**src/rtl/bcd_updown_counter_pkg.sv**
```systemverilog
// Shared definitions for the synchronous multi-digit up/down counter.
// Digit width is fixed; the per-digit modulus is a parameter of each instance.
package bcd_updown_counter_pkg;

  localparam int DW = 4;

  typedef logic [DW-1:0] digit_t;

  function automatic int digit_max(input int radix);
    return radix - 1;
  endfunction

endpackage

```
**src/rtl/bcd_updown_counter_digit.sv**
```systemverilog
// One mod-RADIX digit: loads a sanitised value or steps up/down when told to.
// Neighbour carry/borrow decisions are made by the parent from at_max/at_min.
module bcd_digit
  import bcd_updown_counter_pkg::*;
#(
  parameter int RADIX = 10
) (
  input  logic   clk,
  input  logic   clear,
  input  logic   step,
  input  logic   up,
  input  logic   load,
  input  digit_t ld_digit,
  output digit_t digit,
  output logic   at_max,
  output logic   at_min,
  output logic   ld_bad
);

  localparam digit_t       MAX_D   = digit_t'(digit_max(RADIX));
  localparam logic [DW:0]  RADIX_W = (DW+1)'(RADIX);

  assign at_max = (digit == MAX_D);
  assign at_min = (digit == '0);
  // Widened compare so RADIX=16 (never illegal) needs no special case
  assign ld_bad = ({1'b0, ld_digit} >= RADIX_W);

  always_ff @(posedge clk or negedge clear) begin
    if (!clear) begin
      digit <= '0;
    end else if (load) begin
      digit <= ld_bad ? '0 : ld_digit;
    end else if (step) begin
      if (up)
        digit <= at_max ? '0 : digit + digit_t'(1);
      else
        digit <= at_min ? MAX_D : digit - digit_t'(1);
    end
  end

endmodule

```
**src/rtl/bcd_updown_counter.sv**
```systemverilog
// Synchronous multi-digit up/down counter: all digits update on one edge,
// with carries resolved combinationally, plus cascade tc and status pulses.
module bcd_updown_counter
  import bcd_updown_counter_pkg::*;
#(
  parameter int DIGITS = 4,
  parameter int RADIX  = 10
) (
  input  logic                 clk,
  input  logic                 clear,
  input  logic                 en,
  input  logic                 up,
  input  logic                 load,
  input  logic [DIGITS*DW-1:0] load_val,
  output logic [DIGITS*DW-1:0] q,
  output logic                 tc,
  output logic                 wrap,
  output logic                 load_err
);

  logic [DIGITS-1:0] at_max;
  logic [DIGITS-1:0] at_min;
  logic [DIGITS-1:0] ld_bad;
  logic [DIGITS-1:0] step;

  // Digit i steps when enabled and every lower digit sits at its carry/borrow value
  always_comb begin
    logic run;
    step = '0;
    run  = en;
    for (int i = 0; i < DIGITS; i++) begin
      step[i] = run;
      run     = run & (up ? at_max[i] : at_min[i]);
    end
  end

  for (genvar i = 0; i < DIGITS; i++) begin : g_digit
    bcd_digit #(.RADIX(RADIX)) u_digit (
      .clk      (clk),
      .clear    (clear),
      .step     (step[i]),
      .up       (up),
      .load     (load),
      .ld_digit (load_val[DW*i +: DW]),
      .digit    (q[DW*i +: DW]),
      .at_max   (at_max[i]),
      .at_min   (at_min[i]),
      .ld_bad   (ld_bad[i])
    );
  end

  assign tc = en & (up ? (&at_max) : (&at_min));

  always_ff @(posedge clk or negedge clear) begin
    if (!clear) begin
      wrap     <= 1'b0;
      load_err <= 1'b0;
    end else begin
      wrap     <= en & ~load & tc;
      load_err <= load & (|ld_bad);
    end
  end

endmodule

```
**config.mk**
```make
export PLATFORM = asap7
export DESIGN_NAME = bcd_updown_counter
export DESIGN_NICKNAME = d
export VERILOG_FILES = /design/src/rtl/bcd_updown_counter_pkg.sv /design/src/rtl/bcd_updown_counter_digit.sv /design/src/rtl/bcd_updown_counter.sv
export SDC_FILE = /design/constraint.sdc
export NUM_CORES = 1
export LEC_CHECK = 0
export BUFFER_PORTS_ARGS = -buffer_cell BUFx2_ASAP7_75t_R
export CORE_MARGIN = 1
export CORE_UTILIZATION = 45
export CORNER = WC
export CTS_BUF_LIST = BUFx8_ASAP7_75t_R
export DETAILED_ROUTE_END_ITERATION = 10
export PLACE_DENSITY_LB_ADDON = 0.25
export REMOVE_ABC_BUFFERS = 1
export SLEW_MARGIN = 20
export SYNTH_ARGS = -nofsm -noshare
export SYNTH_HDL_FRONTEND = slang
export SYNTH_SLANG_ARGS = --single-unit
export TNS_END_PERCENT = 5
```
**constraint.sdc**
```tcl
# times in ps, capacitances in fF
create_clock -name clk -period 630 [get_ports clk]
set_input_delay 94.5 -clock clk [delete_from_list [all_inputs] [get_ports clk]]
set_output_delay 94.5 -clock clk [all_outputs]
set_load 5 [all_outputs]
```
==> summary.md <==
| Metric | Value |
|---|---|
| WL M2 | 239 um |
| Min-delay worst type | input pin to async pin |
| Outcome | finished, final reports clean |
| Area after DPL | 31.9 um2 |
| Core Util, Final | 52.4% |
| Clk Latency, worst-skew pair | 63 ps |
| Post-synthesis cell area | 28.9 um2 |
| Crit Path Max Fanout | 10 |
| Core area | 62.2 um2 |
| WS Path Type | flop to primary output |
| Period utilization | 87.1% |
| First-pass GRT wire length | 1.00 mm |
| Most common flop cell mapped by yosys | DFFASRHQNx1 |
| Root Buffer | BUFx8 |
| Fraction of registers with async set/reset | 100% |
| Max Fclk | 1.82 GHz |
| Layout Area Growth over Synthesis | 12.8% |
| Max-Cap Viols | 0 |
| Sequential cell area | 6.82 um2 |
| Post-synth top area share | 23.6% |
| Detailed-route wire length per cell | 1.78 um |
| Core Rows | 29 |
| Net count, final | 307 |
| Synthesized area per cell | 0.117 um2 |
| Largest cells by area after synthesis | DFFASRHQNx1 (24%), AO21x1 (8.8%), OA21x2 (6.0%) |
| Slew margin rel. | 35.4% |
| Cell taking the most area after synthesis | DFFASRHQNx1 |
| DIE AREA | 100 um2 |
| Yosys warnings | 1 |
| CP Launch Type | flop |
| Post-cts resize count | 0 |
| # diodes | 0 |
| Worst-Margin Slew | 207 ps |
| # hold bufs at CTS | 0 |
| Share of layout cells above drive strength 1 | 38.2% |
| Endpoints failing hold | 0 |
| Antenna viol nets, final | 0 |
| RSZ-0062 raised after global routing | no |
| Largest net degree at the start of global routing | 28 |
| Global placer's final weighted congestion | 0.553 |
| Post-Layout Inst Area | 32.6 um2 |
| Placed instance count | 339 |
| Initial Utilization | 46.4% |
| Grt total ovfl | 0 |
| Buffers on Ports | 39 |
| Detailed-route DRC error count | 0 |
| Setup skew after layout | 2.10 ps |
| WHS | 47.5 ps |
| Via count | 2369 |
| Clock slew at reported path FFs | 23 ps |
| Top post-synthesis cells by count | AO21x1 (29), INVx1 (22), DFFASRHQNx1 (18), NAND2x1 (17), OA21x2 (17) |
| Vias in the first global route | 2201 |
| Clock sink count | 18 |
| Worst EP required | 536 ps |
| Total CTS buffers | 3 |
| GRT Util Overall | 7.77% |
| Die Ht | 10.0 um |
| P_leak | 311 nW |
| IR Drop Worst-Case VDD | 0.979 mV |
| H-tree depth | 1 |
| Routed wire length on M4 | 63 um |
| Pwr dens | 3830 nW/um2 |
| Vias per std cell | 6.91 |
| Setup TNS | 0 ps |
| Clock Tree Buf Depth | 2 |
| Wire length on M3 | 286 um |
| Arrival time worst endpoint | 454 ps |
| Pins Over Slew Limit | 0 |
| Post-synthesis sequential area ratio | 23.6% |
| Most frequent cell after synthesis | AO21x1 |
| HPWL after DPL | 456 um |
| Mapped Cells | 246 |
| Crit path time final | 549 ps |
| CTS tree | done |
| 1st-iter DRT viols | 60 |
| Finished Layout Cells | 343 |
| Yosys cell types | 37 |
| # fillers | 370 |
| Drt pass-1 iters | 3 |
| Crit end category | primary output |
| Area occupied by multi-input gates | 17.9 um2 |
| # Post-CTS Setup Buffers | 0 |
| Drt total wl | 611 um |
| Setup-failing EPs final | 0 |
| Yosys reg bits | 18 |
| Chip Width | 10.0 um |
| Top Ports | 40 |
## critical path: stages, from the launching register on
cell         delay, ps
DFFASRHQNx1        130
INVx3               48
AND4x1              52
AND3x1              37
AND4x1              45
OA21x2              34
BUFx2               42
## final timing paths
| path | from | end | slack [ps] | cells after the start |
|---|---|---|---|---|
| max reg2reg | g_digit[1].u_digit.digit[1] | g_digit[2].u_digit.digit[0] | 197 | 5 |
| max | g_digit[3].u_digit.digit[0] | tc | 81 | 6 |
| min in group clk | load_val[0] | g_digit[0].u_digit.digit[0] | 59 | 3 |
| min reg2reg | g_digit[1].u_digit.digit[3] | g_digit[1].u_digit.digit[3] | 115 | 1 |
| max in group asynchronous | clear | g_digit[3].u_digit.digit[3] | 554 | 1 |
| min | clear | g_digit[2].u_digit.digit[0] | 48 | 1 |
## placed cells by master, fill, tap and decap left out, types with 6 or more instances in the layout
| cell | count |
|---|---|
| BUFx2 | 43 |
| AO21x1 | 29 |
| INVx1 | 22 |
| DFFASRHQNx1 | 18 |
| TIEHIx1 | 18 |
| NAND2x1 | 17 |
| OA21x2 | 17 |
| AND3x1 | 13 |
| OR3x1 | 12 |
| AND2x2 | 11 |
| NOR2x1 | 8 |
| OR2x2 | 7 |
| AND4x1 | 6 |
| OR4x1 | 6 |
| OAI21x1 | 6 |
| OA211x2 | 6 |
## logic make-up (layout without fill, tap and decap cells)
| logic type | Yosys count | count (layout) | share of synthesized area (%) |
|---|---|---|---|
| other | 1 | 18 | 0.152 |
| buffers and inverters | 54 | 76 | 14.1 |
| DFF | 18 | 18 | 23.6 |
| AOI/OAI and AO/OA | 82 | 82 | 31.8 |
| and+or+nand+nor | 84 | 84 | 26.4 |
| xor gates and xnor gates | 7 | 7 | 3.89 |
## per-layer routing
layer  track usage [%]  share of wire [%]
M7                   0                  0
M6                   0                  0
M5                2.40                3.6
M4                2.67                 10
M3                14.5                 47
M2                18.3                 39
## flip-flops by register name, indices dropped and copies added (netlist names)
name	count
load_err	1
wrap	1
g_digit.u_digit.digit	16
## cell type report
cell class | count | share of cell area, %
tie | 18 | 2.42
clock buffer | 4 | 2.15
sequential | 18 | 21.0
tap | 58 | 5.19
inverter | 29 | 4.61
timing repair buffer | 43 | 9.63
multi-input combinational | 173 | 55.0
## metrics by stage
| step | worst slack, ps | total power, mW |
|---|---|---|
| 3_3_place_gp | 124 | 0.0985 |
| 4_1_cts | 79.4 | 0.125 |
| 5_1_grt | 67.9 | 0.129 |
| 6_report | 81.2 | 0.125 |
| 2_1_floorplan | 161 | 0.0841 |
| 3_5_place_dp | 121 | 0.0987 |
## report_power, final
group          internal, mW  leakage [nW]  switching, mW
Combinational        0.0297           255         0.0328
Sequential           0.0268          42.5        0.00882
Clock                0.0168          13.2        0.00928
(Power assumes the default switching activity.)
